--- src/rtl/fft16_sequencer_if.sv ---
// Bus bundle for fft16_sequencer: sample input stream, butterfly operand/result
// port and spectrum output stream.
interface fft16_sequencer_if #(
  parameter int unsigned DATA_W = 16
);
  logic              s_valid;
  logic              s_ready;
  logic [DATA_W-1:0] s_real;
  logic [DATA_W-1:0] s_imag;

  logic              bf_valid;
  logic [DATA_W-1:0] bf_ra;
  logic [DATA_W-1:0] bf_ca;
  logic [DATA_W-1:0] bf_rb;
  logic [DATA_W-1:0] bf_cb;
  logic [3:0]        bf_twiddle_num;
  logic [DATA_W-1:0] bf_res_ra;
  logic [DATA_W-1:0] bf_res_ca;
  logic [DATA_W-1:0] bf_res_rb;
  logic [DATA_W-1:0] bf_res_cb;

  logic              m_valid;
  logic              m_ready;
  logic [DATA_W-1:0] m_real;
  logic [DATA_W-1:0] m_imag;

  modport master (
    input  s_valid, s_real, s_imag,
    output s_ready,
    output bf_valid, bf_ra, bf_ca, bf_rb, bf_cb, bf_twiddle_num,
    input  bf_res_ra, bf_res_ca, bf_res_rb, bf_res_cb,
    output m_valid, m_real, m_imag,
    input  m_ready
  );

  modport slave (
    output s_valid, s_real, s_imag,
    input  s_ready,
    input  bf_valid, bf_ra, bf_ca, bf_rb, bf_cb, bf_twiddle_num,
    output bf_res_ra, bf_res_ca, bf_res_rb, bf_res_cb,
    input  m_valid, m_real, m_imag,
    output m_ready
  );
endinterface

--- src/rtl/fft16_sequencer.sv ---
// 16-point radix-2 DIT FFT sequencer: owns the in-place sample buffer and feeds an
// external pipelined butterfly unit, stage by stage, with writeback of its results.
module fft16_sequencer #(
  parameter int unsigned DATA_W   = 16,
  parameter int unsigned BFLY_LAT = 3
) (
  input  logic              clk,
  input  logic              rst,
  fft16_sequencer_if.master bus,
  output logic              busy
);
  typedef enum logic [1:0] {LOAD, ISSUE, DRAIN, UNLOAD} state_t;

  state_t state, state_nxt;

  logic [3:0]        cnt;
  logic [2:0]        k;
  logic [1:0]        stage;
  logic [DATA_W-1:0] mem_re [16];
  logic [DATA_W-1:0] mem_im [16];

  logic [BFLY_LAT-1:0] wb_v;
  logic [3:0]          wb_a [BFLY_LAT];
  logic [3:0]          wb_b [BFLY_LAT];

  logic              s_ready_q, bf_valid_q, m_valid_q;
  logic [3:0]        bf_a_q, bf_b_q, bf_tw_q;
  logic [DATA_W-1:0] bf_ra_q, bf_ca_q, bf_rb_q, bf_cb_q;
  logic [DATA_W-1:0] m_re_q, m_im_q;

  logic       s_fire_c, m_fire_c, pend_c, drain_done_c;
  logic [3:0] span_c, grp_c, addr_a_c, addr_b_c, tw_c, ld_addr_c;
  logic [2:0] pos_c;

  assign s_fire_c = bus.s_valid && s_ready_q;
  assign m_fire_c = m_valid_q && bus.m_ready;

  // Butterfly addressing for the current (stage, k); load address is bitrev4(cnt)
  always_comb begin
    span_c    = 4'(1) << stage;
    pos_c     = k & (span_c[2:0] - 3'd1);
    grp_c     = {1'b0, k} >> stage;
    addr_a_c  = (grp_c << (3'(stage) + 3'd1)) | {1'b0, pos_c};
    addr_b_c  = addr_a_c | span_c;
    tw_c      = {1'b0, pos_c} << (2'd3 - stage);
    ld_addr_c = {cnt[0], cnt[1], cnt[2], cnt[3]};
  end

  // Drain ends once only the oldest writeback (landing this edge) is left in flight
  always_comb begin
    pend_c = bf_valid_q;
    for (int i = 0; i < int'(BFLY_LAT) - 1; i++) pend_c = pend_c | wb_v[i];
    drain_done_c = !pend_c;
  end

  always_ff @(posedge clk or posedge rst) begin
    if (rst) state <= LOAD;
    else     state <= state_nxt;
  end

  always_comb begin
    state_nxt = state;
    case (state)
      LOAD:    if (s_fire_c && cnt == 4'd15) state_nxt = ISSUE;
      ISSUE:   if (k == 3'd7) state_nxt = DRAIN;
      DRAIN:   if (drain_done_c) state_nxt = (stage == 2'd3) ? UNLOAD : ISSUE;
      UNLOAD:  if (m_fire_c && cnt == 4'd15) state_nxt = LOAD;
      default: state_nxt = LOAD;
    endcase
  end

  // Counters, operand registers, writeback pipe and output stream registers
  always_ff @(posedge clk or posedge rst) begin
    if (rst) begin
      cnt        <= '0;
      k          <= '0;
      stage      <= '0;
      s_ready_q  <= 1'b0;
      busy       <= 1'b0;
      bf_valid_q <= 1'b0;
      bf_a_q     <= '0;
      bf_b_q     <= '0;
      bf_tw_q    <= '0;
      bf_ra_q    <= '0;
      bf_ca_q    <= '0;
      bf_rb_q    <= '0;
      bf_cb_q    <= '0;
      m_valid_q  <= 1'b0;
      m_re_q     <= '0;
      m_im_q     <= '0;
      wb_v       <= '0;
      for (int i = 0; i < int'(BFLY_LAT); i++) begin
        wb_a[i] <= '0;
        wb_b[i] <= '0;
      end
    end else begin
      s_ready_q  <= (state_nxt == LOAD);
      busy       <= (state_nxt != LOAD);
      bf_valid_q <= (state == ISSUE);

      if ((state == LOAD && s_fire_c) || (state == UNLOAD && m_fire_c)) cnt <= cnt + 4'd1;
      if (state == ISSUE) k <= k + 3'd1;
      if (state == DRAIN && drain_done_c) stage <= stage + 2'd1;

      if (state == ISSUE) begin
        bf_a_q  <= addr_a_c;
        bf_b_q  <= addr_b_c;
        bf_tw_q <= tw_c;
        bf_ra_q <= mem_re[addr_a_c];
        bf_ca_q <= mem_im[addr_a_c];
        bf_rb_q <= mem_re[addr_b_c];
        bf_cb_q <= mem_im[addr_b_c];
      end

      wb_v[0] <= bf_valid_q;
      wb_a[0] <= bf_a_q;
      wb_b[0] <= bf_b_q;
      for (int i = 1; i < int'(BFLY_LAT); i++) begin
        wb_v[i] <= wb_v[i-1];
        wb_a[i] <= wb_a[i-1];
        wb_b[i] <= wb_b[i-1];
      end

      // Final stage-3 writeback touches buf[7]/buf[15], never buf[0]
      if (state == DRAIN && state_nxt == UNLOAD) begin
        m_valid_q <= 1'b1;
        m_re_q    <= mem_re[0];
        m_im_q    <= mem_im[0];
      end else if (m_fire_c) begin
        if (cnt == 4'd15) begin
          m_valid_q <= 1'b0;
        end else begin
          m_re_q <= mem_re[4'(cnt + 4'd1)];
          m_im_q <= mem_im[4'(cnt + 4'd1)];
        end
      end
    end
  end

  // Sample buffer: loaded in bit-reversed order, updated in place by writebacks
  always_ff @(posedge clk) begin
    if (state == LOAD && s_fire_c) begin
      mem_re[ld_addr_c] <= bus.s_real;
      mem_im[ld_addr_c] <= bus.s_imag;
    end
    if (wb_v[BFLY_LAT-1]) begin
      mem_re[wb_a[BFLY_LAT-1]] <= bus.bf_res_ra;
      mem_im[wb_a[BFLY_LAT-1]] <= bus.bf_res_ca;
      mem_re[wb_b[BFLY_LAT-1]] <= bus.bf_res_rb;
      mem_im[wb_b[BFLY_LAT-1]] <= bus.bf_res_cb;
    end
  end

  assign bus.s_ready        = s_ready_q;
  assign bus.bf_valid       = bf_valid_q;
  assign bus.bf_ra          = bf_ra_q;
  assign bus.bf_ca          = bf_ca_q;
  assign bus.bf_rb          = bf_rb_q;
  assign bus.bf_cb          = bf_cb_q;
  assign bus.bf_twiddle_num = bf_tw_q;
  assign bus.m_valid        = m_valid_q;
  assign bus.m_real         = m_re_q;
  assign bus.m_imag         = m_im_q;
endmodule

--- src/flat_wrapper.sv ---
// flat-port wrapper written by rule: the top's interface ports become plain ports
module fft16_sequencer_flat 
#(
  parameter int unsigned DATA_W   = 16,
  parameter int unsigned BFLY_LAT = 3
)
  (clk, rst, busy, bus_s_valid, bus_s_real, bus_s_imag, bus_s_ready, bus_bf_valid, bus_bf_ra, bus_bf_ca, bus_bf_rb, bus_bf_cb, bus_bf_twiddle_num, bus_bf_res_ra, bus_bf_res_ca, bus_bf_res_rb, bus_bf_res_cb, bus_m_valid, bus_m_real, bus_m_imag, bus_m_ready);
  fft16_sequencer_if #(.DATA_W(DATA_W)) bus_i ();
  input  logic clk;
  input  logic rst;
  output logic busy;
  input wire logic [$bits(bus_i.s_valid)-1:0] bus_s_valid;
  input wire logic [$bits(bus_i.s_real)-1:0] bus_s_real;
  input wire logic [$bits(bus_i.s_imag)-1:0] bus_s_imag;
  output wire logic [$bits(bus_i.s_ready)-1:0] bus_s_ready;
  output wire logic [$bits(bus_i.bf_valid)-1:0] bus_bf_valid;
  output wire logic [$bits(bus_i.bf_ra)-1:0] bus_bf_ra;
  output wire logic [$bits(bus_i.bf_ca)-1:0] bus_bf_ca;
  output wire logic [$bits(bus_i.bf_rb)-1:0] bus_bf_rb;
  output wire logic [$bits(bus_i.bf_cb)-1:0] bus_bf_cb;
  output wire logic [$bits(bus_i.bf_twiddle_num)-1:0] bus_bf_twiddle_num;
  input wire logic [$bits(bus_i.bf_res_ra)-1:0] bus_bf_res_ra;
  input wire logic [$bits(bus_i.bf_res_ca)-1:0] bus_bf_res_ca;
  input wire logic [$bits(bus_i.bf_res_rb)-1:0] bus_bf_res_rb;
  input wire logic [$bits(bus_i.bf_res_cb)-1:0] bus_bf_res_cb;
  output wire logic [$bits(bus_i.m_valid)-1:0] bus_m_valid;
  output wire logic [$bits(bus_i.m_real)-1:0] bus_m_real;
  output wire logic [$bits(bus_i.m_imag)-1:0] bus_m_imag;
  input wire logic [$bits(bus_i.m_ready)-1:0] bus_m_ready;
  assign bus_i.s_valid = bus_s_valid;
  assign bus_i.s_real = bus_s_real;
  assign bus_i.s_imag = bus_s_imag;
  assign bus_s_ready = bus_i.s_ready;
  assign bus_bf_valid = bus_i.bf_valid;
  assign bus_bf_ra = bus_i.bf_ra;
  assign bus_bf_ca = bus_i.bf_ca;
  assign bus_bf_rb = bus_i.bf_rb;
  assign bus_bf_cb = bus_i.bf_cb;
  assign bus_bf_twiddle_num = bus_i.bf_twiddle_num;
  assign bus_i.bf_res_ra = bus_bf_res_ra;
  assign bus_i.bf_res_ca = bus_bf_res_ca;
  assign bus_i.bf_res_rb = bus_bf_res_rb;
  assign bus_i.bf_res_cb = bus_bf_res_cb;
  assign bus_m_valid = bus_i.m_valid;
  assign bus_m_real = bus_i.m_real;
  assign bus_m_imag = bus_i.m_imag;
  assign bus_i.m_ready = bus_m_ready;
  fft16_sequencer #(.DATA_W(DATA_W), .BFLY_LAT(BFLY_LAT)) u_core (.clk(clk), .rst(rst), .bus(bus_i), .busy(busy));
endmodule
--- config.mk ---
export PLATFORM = ihp-sg13g2
export DESIGN_NAME = fft16_sequencer_flat
export DESIGN_NICKNAME = d
export VERILOG_FILES = /design/src/rtl/fft16_sequencer_if.sv /design/src/rtl/fft16_sequencer.sv /design/src/flat_wrapper.sv
export SDC_FILE = /design/constraint.sdc
export NUM_CORES = 2
export LEC_CHECK = 0
export BUFFER_PORTS_ARGS = -buffer_cell sg13g2_buf_4
export CAP_MARGIN = 20
export CORE_MARGIN = 20
export CORE_UTILIZATION = 30
export DETAILED_ROUTE_END_ITERATION = 8
export MAX_ROUTING_LAYER = Metal4
export PLACE_DENSITY = 0.45
export SLEW_MARGIN = 40
export SYNTH_ARGS = -nofsm -noshare
export SYNTH_HDL_FRONTEND = slang
export SYNTH_SLANG_ARGS = --single-unit
--- constraint.sdc ---
create_clock -name clk -period 7.1 [get_ports clk]
set_clock_uncertainty 0.1 [all_clocks]
set_input_delay 2.13 -clock clk [delete_from_list [all_inputs] [get_ports clk]]
set_output_delay 2.13 -clock clk [all_outputs]
set_load 0.02 [all_outputs]
--- ihp-sg13g2_excerpts/config.mk ---
# Excerpt of ihp-sg13g2/config.mk
# A value set with ?= is a default, which the design's own settings replace.
export DONT_USE_CELLS += \
sg13g2_lgcp_1 \
sg13g2_sighold \
sg13g2_slgcp_1 \
sg13g2_dfrbp_2
export CORE_MARGIN ?= 17.5
export PLACE_DENSITY ?= 0.65
export MIN_ROUTING_LAYER    ?= Metal2
export MAX_ROUTING_LAYER    ?= Metal5
--- ihp-sg13g2_excerpts/tech.lef ---
# Excerpt of ihp-sg13g2/lef/sg13g2_tech.lef
LAYER Metal1
  TYPE ROUTING ;
  DIRECTION HORIZONTAL ;
  PITCH 0.42 ;
  WIDTH 0.16 ;
END Metal1
LAYER Metal2
  TYPE ROUTING ;
  DIRECTION VERTICAL ;
  PITCH 0.48 ;
  WIDTH 0.20 ;
END Metal2
LAYER Metal3
  TYPE ROUTING ;
  DIRECTION HORIZONTAL ;
  PITCH 0.42 ;
  WIDTH 0.20 ;
END Metal3
LAYER Metal4
  TYPE ROUTING ;
  DIRECTION VERTICAL ;
  PITCH 0.48 ;
  WIDTH 0.20 ;
END Metal4
LAYER Metal5
  TYPE ROUTING ;
  DIRECTION HORIZONTAL ;
  PITCH 0.42 ;
  WIDTH 0.20 ;
END Metal5
# Excerpt of ihp-sg13g2/lef/sg13g2_stdcell.lef
SITE CoreSite
  CLASS CORE ;
  SIZE 0.48 BY 3.78 ;
END CoreSite
--- ihp-sg13g2_excerpts/setRC.tcl ---
# Excerpt of ihp-sg13g2/setRC.tcl
# Resistance in kohm and capacitance in pF, per um of wire. Final timing uses extracted values instead.
set_layer_rc -layer Metal2 -resistance 2.53519E-03 -capacitance 1.69121E-04
set_layer_rc -layer Metal3 -resistance 1.54329E-03 -capacitance 1.82832E-04
set_layer_rc -layer Metal4 -resistance 6.31424E-04 -capacitance 1.66454E-04
set_layer_rc -layer Metal5 -resistance 6.84051E-04 -capacitance 8.57431E-05
set_wire_rc -signal -resistance 2.07259E-03 -capacitance 1.73072E-04
set_wire_rc -clock -resistance 2.48603E-03 -capacitance 1.44812E-04
--- ihp-sg13g2_excerpts/cells.lib ---
/* An excerpt, not the whole library; the values are those that the flow read. It holds, for a
   selection of cell families, the type with the most instances after synthesis. Some cells of the
   worst setup path after synthesis are included. Delay tables are given for some arcs of that path.
   Everything else is left out. */
/* ihp-sg13g2/lib/sg13g2_stdcell_typ_1p20V_25C.lib */
library (sg13g2_stdcell_typ_1p20V_25C) {
  delay_model : table_lookup;
  capacitive_load_unit (1,pf);
  leakage_power_unit : "1pW";
  time_unit : "1ns";
  voltage_unit : "1V";
  nom_temperature : 25;
  nom_voltage : 1.2;
  operating_conditions (sg13g2_stdcell_typ_1p20V_25C) {
    process : 1;
    temperature : 25;
    voltage : 1.2;
  }
  lu_table_template (TIMING_DELAY_7x7ds1) {
    variable_1 : input_net_transition;
    variable_2 : total_output_net_capacitance;
  }
  cell (sg13g2_a21oi_1) {
    area : 9.072;
    cell_leakage_power : 114.477;
    pin (Y) {
      direction : "output";
      function : "!((A1*A2)+B1)";
      max_capacitance : 0.3;
    }
    pin (A1) {
      direction : "input";
      capacitance : 0.00301392;
      rise_capacitance : 0.00298592;
      fall_capacitance : 0.00304192;
    }
    pin (A2) {
      direction : "input";
      capacitance : 0.00304949;
      rise_capacitance : 0.00309582;
      fall_capacitance : 0.00300316;
    }
    pin (B1) {
      direction : "input";
      capacitance : 0.00287829;
      rise_capacitance : 0.0029488;
      fall_capacitance : 0.00280779;
    }
  }
  cell (sg13g2_buf_16) {
    area : 45.36;
    pin (X) {
      direction : "output";
      function : "A";
      max_capacitance : 4.8;
      timing () {
        related_pin : "A";
        timing_sense : positive_unate;
        timing_type : combinational;
        cell_rise (TIMING_DELAY_7x7ds1) {
          index_1 ("0.0186, 0.0966, 0.174, 0.3294, 0.6408, 1.263, 2.5074");
          index_2 ("0.001, 0.3744, 0.624, 1.0368, 1.728, 2.88, 4.8");
          values ( \
            "0.0559696, 0.129942, 0.174003, 0.246122, 0.366899, 0.567565, 0.901839", \
            "0.09361, 0.168776, 0.212744, 0.284899, 0.405533, 0.606663, 0.940961", \
            "0.118026, 0.195208, 0.238981, 0.311206, 0.431669, 0.632459, 0.966917", \
            "0.153532, 0.234971, 0.278392, 0.350112, 0.470125, 0.670778, 1.00496", \
            "0.20233, 0.294003, 0.336776, 0.408536, 0.527923, 0.72739, 1.06152", \
            "0.267844, 0.375442, 0.419163, 0.490642, 0.60992, 0.808407, 1.14129", \
            "0.357741, 0.487835, 0.534002, 0.609052, 0.728364, 0.926306, 1.25873" \
          );
        }
      }
    }
    pin (A) {
      direction : "input";
      capacitance : 0.0170499;
      rise_capacitance : 0.0173358;
      fall_capacitance : 0.016764;
    }
  }
  cell (sg13g2_dfrbpq_1) {
    area : 48.9888;
    cell_leakage_power : 510.516;
    pin (Q) {
      direction : "output";
      function : "IQ";
      max_capacitance : 0.3;
    }
    pin (CLK) {
      direction : "input";
      capacitance : 0.00276968;
      rise_capacitance : 0.00296935;
      fall_capacitance : 0.00253673;
    }
    pin (D) {
      direction : "input";
      capacitance : 0.00141962;
      rise_capacitance : 0.00140953;
      fall_capacitance : 0.00142972;
    }
    pin (RESET_B) {
      direction : "input";
      capacitance : 0.00508666;
      rise_capacitance : 0.00509659;
      fall_capacitance : 0.00507838;
    }
    ff (IQ,IQN) {
      clear : "RESET_B'";
      clocked_on : "CLK";
      next_state : "D";
    }
  }
  cell (sg13g2_nand2_1) {
    area : 7.2576;
    cell_leakage_power : 81.2456;
    pin (Y) {
      direction : "output";
      function : "!(A*B)";
      max_capacitance : 0.3;
    }
    pin (A) {
      direction : "input";
      capacitance : 0.00288593;
      rise_capacitance : 0.00292764;
      fall_capacitance : 0.00284422;
    }
    pin (B) {
      direction : "input";
      capacitance : 0.00297812;
      rise_capacitance : 0.00309603;
      fall_capacitance : 0.0028602;
    }
  }
  cell (sg13g2_nand2_2) {
    area : 10.8864;
    pin (Y) {
      direction : "output";
      function : "!(A*B)";
      max_capacitance : 0.6;
      timing () {
        related_pin : "B";
        timing_sense : negative_unate;
        timing_type : combinational;
        cell_fall (TIMING_DELAY_7x7ds1) {
          index_1 ("0.0186, 0.0966, 0.174, 0.3294, 0.6408, 1.263, 2.5074");
          index_2 ("0.001, 0.0468, 0.078, 0.1296, 0.216, 0.36, 0.6");
          values ( \
            "0.0335398, 0.133185, 0.199677, 0.309473, 0.493418, 0.799786, 1.31017", \
            "0.0573555, 0.170153, 0.237361, 0.347459, 0.53152, 0.838136, 1.34871", \
            "0.0707263, 0.201703, 0.271956, 0.383336, 0.567648, 0.874229, 1.38559", \
            "0.0874377, 0.253501, 0.332187, 0.450887, 0.638709, 0.946017, 1.45676", \
            "0.109149, 0.33448, 0.431088, 0.567201, 0.771483, 1.08904, 1.60204", \
            "0.141235, 0.454795, 0.580609, 0.752435, 0.993675, 1.34648, 1.8855", \
            "0.190172, 0.620193, 0.797667, 1.02807, 1.33693, 1.76615, 2.37824" \
          );
        }
      }
    }
    pin (A) {
      direction : "input";
      capacitance : 0.00559162;
      rise_capacitance : 0.00568422;
      fall_capacitance : 0.00549903;
    }
    pin (B) {
      direction : "input";
      capacitance : 0.00571313;
      rise_capacitance : 0.00595231;
      fall_capacitance : 0.00547395;
    }
  }
  cell (sg13g2_o21ai_1) {
    area : 9.072;
    cell_leakage_power : 126.64;
    pin (Y) {
      direction : "output";
      function : "!((A1+A2)*B1)";
      max_capacitance : 0.3;
      timing () {
        related_pin : "A2";
        timing_sense : negative_unate;
        timing_type : combinational;
        cell_rise (TIMING_DELAY_7x7ds1) {
          index_1 ("0.0186, 0.0966, 0.174, 0.3294, 0.6408, 1.263, 2.5074");
          index_2 ("0.001, 0.0234, 0.039, 0.0648, 0.108, 0.18, 0.3");
          values ( \
            "0.0584838, 0.216364, 0.323736, 0.501108, 0.797254, 1.29094, 2.11355", \
            "0.0878974, 0.251992, 0.359716, 0.537206, 0.834034, 1.32767, 2.1505", \
            "0.108542, 0.286795, 0.394957, 0.572486, 0.869307, 1.3633, 2.186", \
            "0.138326, 0.351492, 0.466028, 0.646014, 0.942668, 1.43697, 2.25916", \
            "0.182284, 0.454787, 0.590403, 0.787454, 1.09313, 1.58775, 2.4096", \
            "0.246029, 0.602823, 0.773941, 1.01491, 1.36082, 1.8818, 2.7062", \
            "0.341258, 0.812032, 1.03885, 1.34698, 1.78162, 2.39048, 3.28783" \
          );
        }
      }
    }
    pin (A1) {
      direction : "input";
      capacitance : 0.00337155;
      rise_capacitance : 0.00346418;
      fall_capacitance : 0.00327892;
    }
    pin (A2) {
      direction : "input";
      capacitance : 0.0033406;
      rise_capacitance : 0.00352754;
      fall_capacitance : 0.00315366;
    }
    pin (B1) {
      direction : "input";
      capacitance : 0.00320963;
      rise_capacitance : 0.00329962;
      fall_capacitance : 0.00311964;
    }
  }
}
**Word-level counts from Yosys, hierarchy flattened**

Memories as Yosys holds them, arrays and structs flattened. A register that Yosys moved wholly into a read port is not among the register bits.
Cells that the tools add are included.

- Flip-flop bits (word level): 86
- RAM bits: 512
- Output and inout port bits: 104
- Word-level logic and storage cells: 81
- Memories kept: 2

Memory list:

| memory | words | bits a word | read ports | clocked after Yosys merged registers in | write ports | line | source |
|---|---|---|---|---|---|---|---|
| u_core.mem_im | 16 | 16 | 4 | 2 | 3 | fft16_sequencer.sv:20 | `logic [DATA_W-1:0] mem_im [16];` |
| u_core.mem_re | 16 | 16 | 4 | 2 | 3 | fft16_sequencer.sv:19 | `logic [DATA_W-1:0] mem_re [16];` |

- $add $sub $neg: 6
- Eq/ne operators: 8
- Shifts and indexed selects: 4
- Multiplexer cells: 19
- Bitwise gates (word level): 5
- Reduce and logical (&&, ||, !) cells: 17

Operator list:

| cell | count |
|---|---|
| two-way mux 16 bit | 6 |
| two-way mux 2 bit | 5 |
| == test 2 bit, second input constant | 4 |
| logical AND 1 bit | 8 |
| one-hot mux 2 bit (4 select lines) | 1 |
| two-way mux 1 bit | 7 |
| nonzero test 2 bit | 3 |
| adder 4 x 1 -> 4 bit, second input constant | 1 |
| == test 4 bit, second input constant | 1 |
| zero test 2 bit | 2 |
| bitwise OR 4 x 3 -> 4 bit | 1 |
| bitwise OR 4 bit | 1 |
| AND reduction 2 bit | 2 |
| << shifter 1 x 2 -> 4 bit, first input constant | 1 |
| << shifter 3 x 2 -> 4 bit | 1 |
| << shifter 4 x 3 -> 4 bit | 1 |
| right shift 3 x 2 -> 4 bit | 1 |
| adder 2 x 1 -> 3 bit, second input constant | 1 |
| adder 3 x 1 -> 3 bit, second input constant | 1 |
| AND 3 bit | 1 |
| == test 3 bit, second input constant | 1 |
| subtractor 3 x 1 -> 3 bit, second input constant | 1 |
| adder 2 x 1 -> 2 bit, second input constant | 1 |
| == test 2 x 1 -> 1 bit, second input constant | 1 |
| 5 further kinds | 6 |

**Longest topological paths before layout**

- Depth in word-level cells: 8
- Gate-level depth with buffers: 12

**Worst setup path before layout**

Ideal clock, no wire load.

- Path type: input to register
- Start point: input bus_s_valid
- End point: memory u_core.mem_re[7][13]
- Arrival: 3.004 ns
- Required time: 6.877 ns
- Slack: 3.873 ns
- Cell stages on the path: 9
- Cell sequence: nand2_2 -> or2_2 -> buf_8 -> nor2_2 -> nand2_2 -> o21ai_1 -> buf_8 -> buf_16 -> mux2_2

RTL lines:

| what | line | source |
|---|---|---|
| from (decl) | flat_wrapper.sv:12 | `input wire logic [$bits(bus_i.s_valid)-1:0] bus_s_valid;` |
| to (decl) | fft16_sequencer.sv:19 |  |

**Cells and area after synthesis, for the excerpt's cell types**

Instances and area:

| cell | count | total area (um2) |
|---|---|---|
| nand2_1 | 883 | 6408.5 |
| o21ai_1 | 838 | 7602.3 |
| a21oi_1 | 757 | 6867.5 |
| dfrbpq_1 | 661 | 32381.6 |
| buf_16 | 25 | 1134.0 |
| nand2_2 | 12 | 130.6 |
| other types (37) | 3276 | 44209.1 |
| total | 6452 | 98733.7 |

**Cell delays on the worst setup path before layout**

Ideal clock, no wire load.

- Path type: input to register
- Arrival at the input port: 2.1300 ns

Arcs:

| cell | pins | edges | input slew (ns) | load capacitance (pF) | cell delay (ns) | output arrival (ns) |
|---|---|---|---|---|---|---|
| nand2_2 | A to Y | rise to fall | 0.0000 | 0.0112 | 0.0441 | 2.1741 |
| or2_2 | A to X | fall to fall | 0.0546 | 0.0084 | 0.1475 | 2.3216 |
| buf_8 | A to X | fall to fall | 0.0413 | 0.0178 | 0.0798 | 2.4013 |
| nor2_2 | B to Y | fall to rise | 0.0230 | 0.0086 | 0.0555 | 2.4569 |
| nand2_2 | B to Y | rise to fall | 0.0537 | 0.0063 | 0.0565 | 2.5134 |
| o21ai_1 | A2 to Y | fall to rise | 0.0345 | 0.0087 | 0.1193 | 2.6326 |
| buf_8 | A to X | rise to rise | 0.1230 | 0.0622 | 0.1266 | 2.7592 |
| buf_16 | A to X | rise to rise | 0.0478 | 0.0509 | 0.0800 | 2.8393 |
| mux2_2 | S to X | rise to fall | 0.0278 | 0.0014 | 0.1646 | 3.0039 |

- Arrival: 3.0039 ns
- Required time: 6.8770 ns
- Slack: 3.8730 ns

==> out/qor.yml <==
flow_run:
  cap_violations: 0
setup_path:
  crit_fanout: 8
  cpPeakStageDelay_ps: 980
  cp.arrival_ps: 4490
  regToRegStartpoint: "u_core.stage[1]"
  cpMostUsedCell: "buf_1"
  cp-startpoint: "bus_s_valid"
  crit_type: "input pin to register"
  crit_path_cell_trace: "buf_4, nand2_2, or2_2, nor2_1, nor3_1, buf_1, buf_1, mux2_1"
  critPathSlowestCell: "nor3_1"
  reg2reg_to: "u_core.bus.bf_cb[1]"
  critPathRequiredTime_ps: 7260
  cp-start-kind: "input pin"
  worst-r2r-cell-count: 11
  rrSetupSlack_ps: 3530
  endpoint_kind: "register"
  endpoint: "u_core.mem_re[15][4]"
sta:
  finalMaxSlewViolations: 0
  relSlewSlack: 0.474
  worst_pin_slew_ps: 1320
  rsz0062_at_grt: "false"
  timing.final.crit_period_ps: 4330
  hold_viol: 0
  finalSetupViolations: 0
  drv_fanout: 1
  fmax_mhz: 231
  finalCritPeriodShare: 0.610
  hold-worst-slack_ps: 90.6
  tns_ps: 0
global_route:
  grt_pass1_wl_um: 502000
  grt_pass1_vias: 50000
  global_route.overflow_total: 0
  antenna_found_initial: 0
  grt_max_degree: 17
  grtUsageTotal: 0.172
logic_synthesis:
  yosysSeqAreaShare: 0.328
  ys_ff_latch: 661
  synth_ff_type: "dfrbpq_1"
  synth.avg_cell_area_um2: 15.3
  yosys.cell_types.count: 43
  synth-warning-count: 1
  syn_inst: 6452
  syn_area_um2: 98700
floorplan:
  die_area_um2: 377000
  coreArea_um2: 327000
  fp.dieW_um: 614
  io_pins: 204
  taps: 0
  fp.dieH_um: 614
  start_util: 0.302
  rows: 151
final_layout:
  layout_common_cells: "buf_1 (952), nand2_1 (883), o21ai_1 (838)"
  areaGrowthSynthToFinish_pct: 6.10
  drive_gt1_frac: 0.0600
  nets: 7371
  final_common_cell: "buf_1"
  instances_no_fill: 7283
  postLayoutCoreUtil: 0.320
  n_antenna_cell: 0
clocking:
  numCtsBuffers: 100
  clk_latency_ps: 420
  cts_tree: "done"
  cts_resized: 0
  hold_buffers: 0
  clk_pin_slew_worst_paths_ps: 30
  htreeDepth: 4
  clockRootBuffer: "buf_16"
  cts_setup_buffers: 0
  max-clock-path-buffers: 3
  cts.sinks: 661
status:
  failed_checks: "fanout limit"
  status: "finished, violations left"
power:
  ir_worst_vdd_uv: 5650
  p_leak_nw: 14400
  powerDensity_nw_per_um2: 225
  p_total_mw: 23.6
placement:
  place_inst: 7169
  gp_congestion: 0.668
  hpwlAfterDp_um: 304000
  port_buffers: 202
drt:
  wirelength_um: 377000
  drc: 0
  drt.antenna.violating_nets: 0
  drt_first_pass_iters: 5
  vias: 52500
  drt_iter0_drc: 4670
  wl_per_cell_um: 51.8
  viasPerCell: 7.20
min_path:
  worstHoldPathType: "register to register"
synth_stat cells, types with 158 or more instances:
cell type,number,area (um^2)
a22oi_1,158,1710
nor2_1,172,1250
nor2b_1,464,4210
nand2_1,883,6410
buf_8,176,4150
buf_4,228,3310
mux4_1,192,7320
a21oi_1,757,6870
mux2_1,475,8620
buf_1,344,2500
buf_2,181,1640
nand3_1,167,1520
dfrbpq_1,661,32400
o21ai_1,838,7600
final cells by class:
type                       count  area (um^2)
clock buffer                 114         5150
fill                       21700       222000
inverter                     107          588
multi-input combinational   4728        53000
sequential                   661        32400
tie                          513         3720
timing repair buffer        1160         9900
cells by family after synthesis:
family | after synthesis | synth area share
compound gates | 1844 | 0.177
xor+xnor | 11 | 0.00162
buf+inv | 1061 | 0.135
flops | 661 | 0.328
mux | 728 | 0.174
other cells | 2 | 0.000147
simple gates | 2145 | 0.185
how the worst min path moves through the flow:
stage	endpoint	slack, ps	from	cells after the start
after global routing	u_core.wb_a[1]	90	u_core.wb_a[5]	0
after floorplan	u_core.wb_a[0]	80	u_core.wb_a[4]	0
final	u_core.wb_b[1]	90	u_core.wb_b[5]	0
after global placement	u_core.wb_b[4]	80	u_core.wb_b[8]	0
after CTS	u_core.wb_b[1]	90	u_core.wb_b[5]	0
after detailed placement	u_core.wb_b[0]	80	u_core.wb_b[4]	0
worst max-delay path, delay by kind of cell:
| family | cells | cell delay [ps] |
|---|---|---|
| AND/OR/NAND/NOR | 4 | 1240 |
| buffers and inverters | 3 | 890 |
| multiplexers | 1 | 220 |
flip-flops by register name, indices dropped and copies added (netlist names):
signal                     cells
u_core.bf_a_q                  4
u_core.bf_b_q                  4
u_core.bus.bf_ca              16
u_core.bus.bf_cb              16
u_core.bus.bf_ra              16
u_core.bus.bf_rb              16
u_core.bus.bf_twiddle_num      3
u_core.bus.bf_valid            1
u_core.bus.m_imag             16
u_core.bus.m_real             16
u_core.bus.m_valid             1
u_core.bus.s_ready             1
u_core.busy                    1
u_core.cnt                     4
u_core.k                       3
u_core.mem_im                256
u_core.mem_re                256
u_core.stage                   2
u_core.state                   2
u_core.wb_a                   12
u_core.wb_b                   12
u_core.wb_v                    3
report_power, final:
group / switching (mW) / internal, mW
logic: 6.00 / 4.69
clock network: 1.32 / 2.32
registers: 1.75 / 7.51
routing by layer:
metal / wire length, um / track usage
Metal2: 165000 / 0.268
Metal3: 189000 / 0.227
Metal4: 23400 / 0.00673
Metal5: 0 / -
per-stage QoR:
| stage | instance area (um^2) | setup WS (ps) |
|---|---|---|
| final | 105000 | 2770 |
| after global routing | 105000 | 2920 |
| after CTS | 105000 | 2870 |
| after detailed placement | 99600 | 2410 |
| after global placement | 99600 | 2420 |
| after floorplan | 102000 | 2120 |
Power figures use the tool's default switching activity.
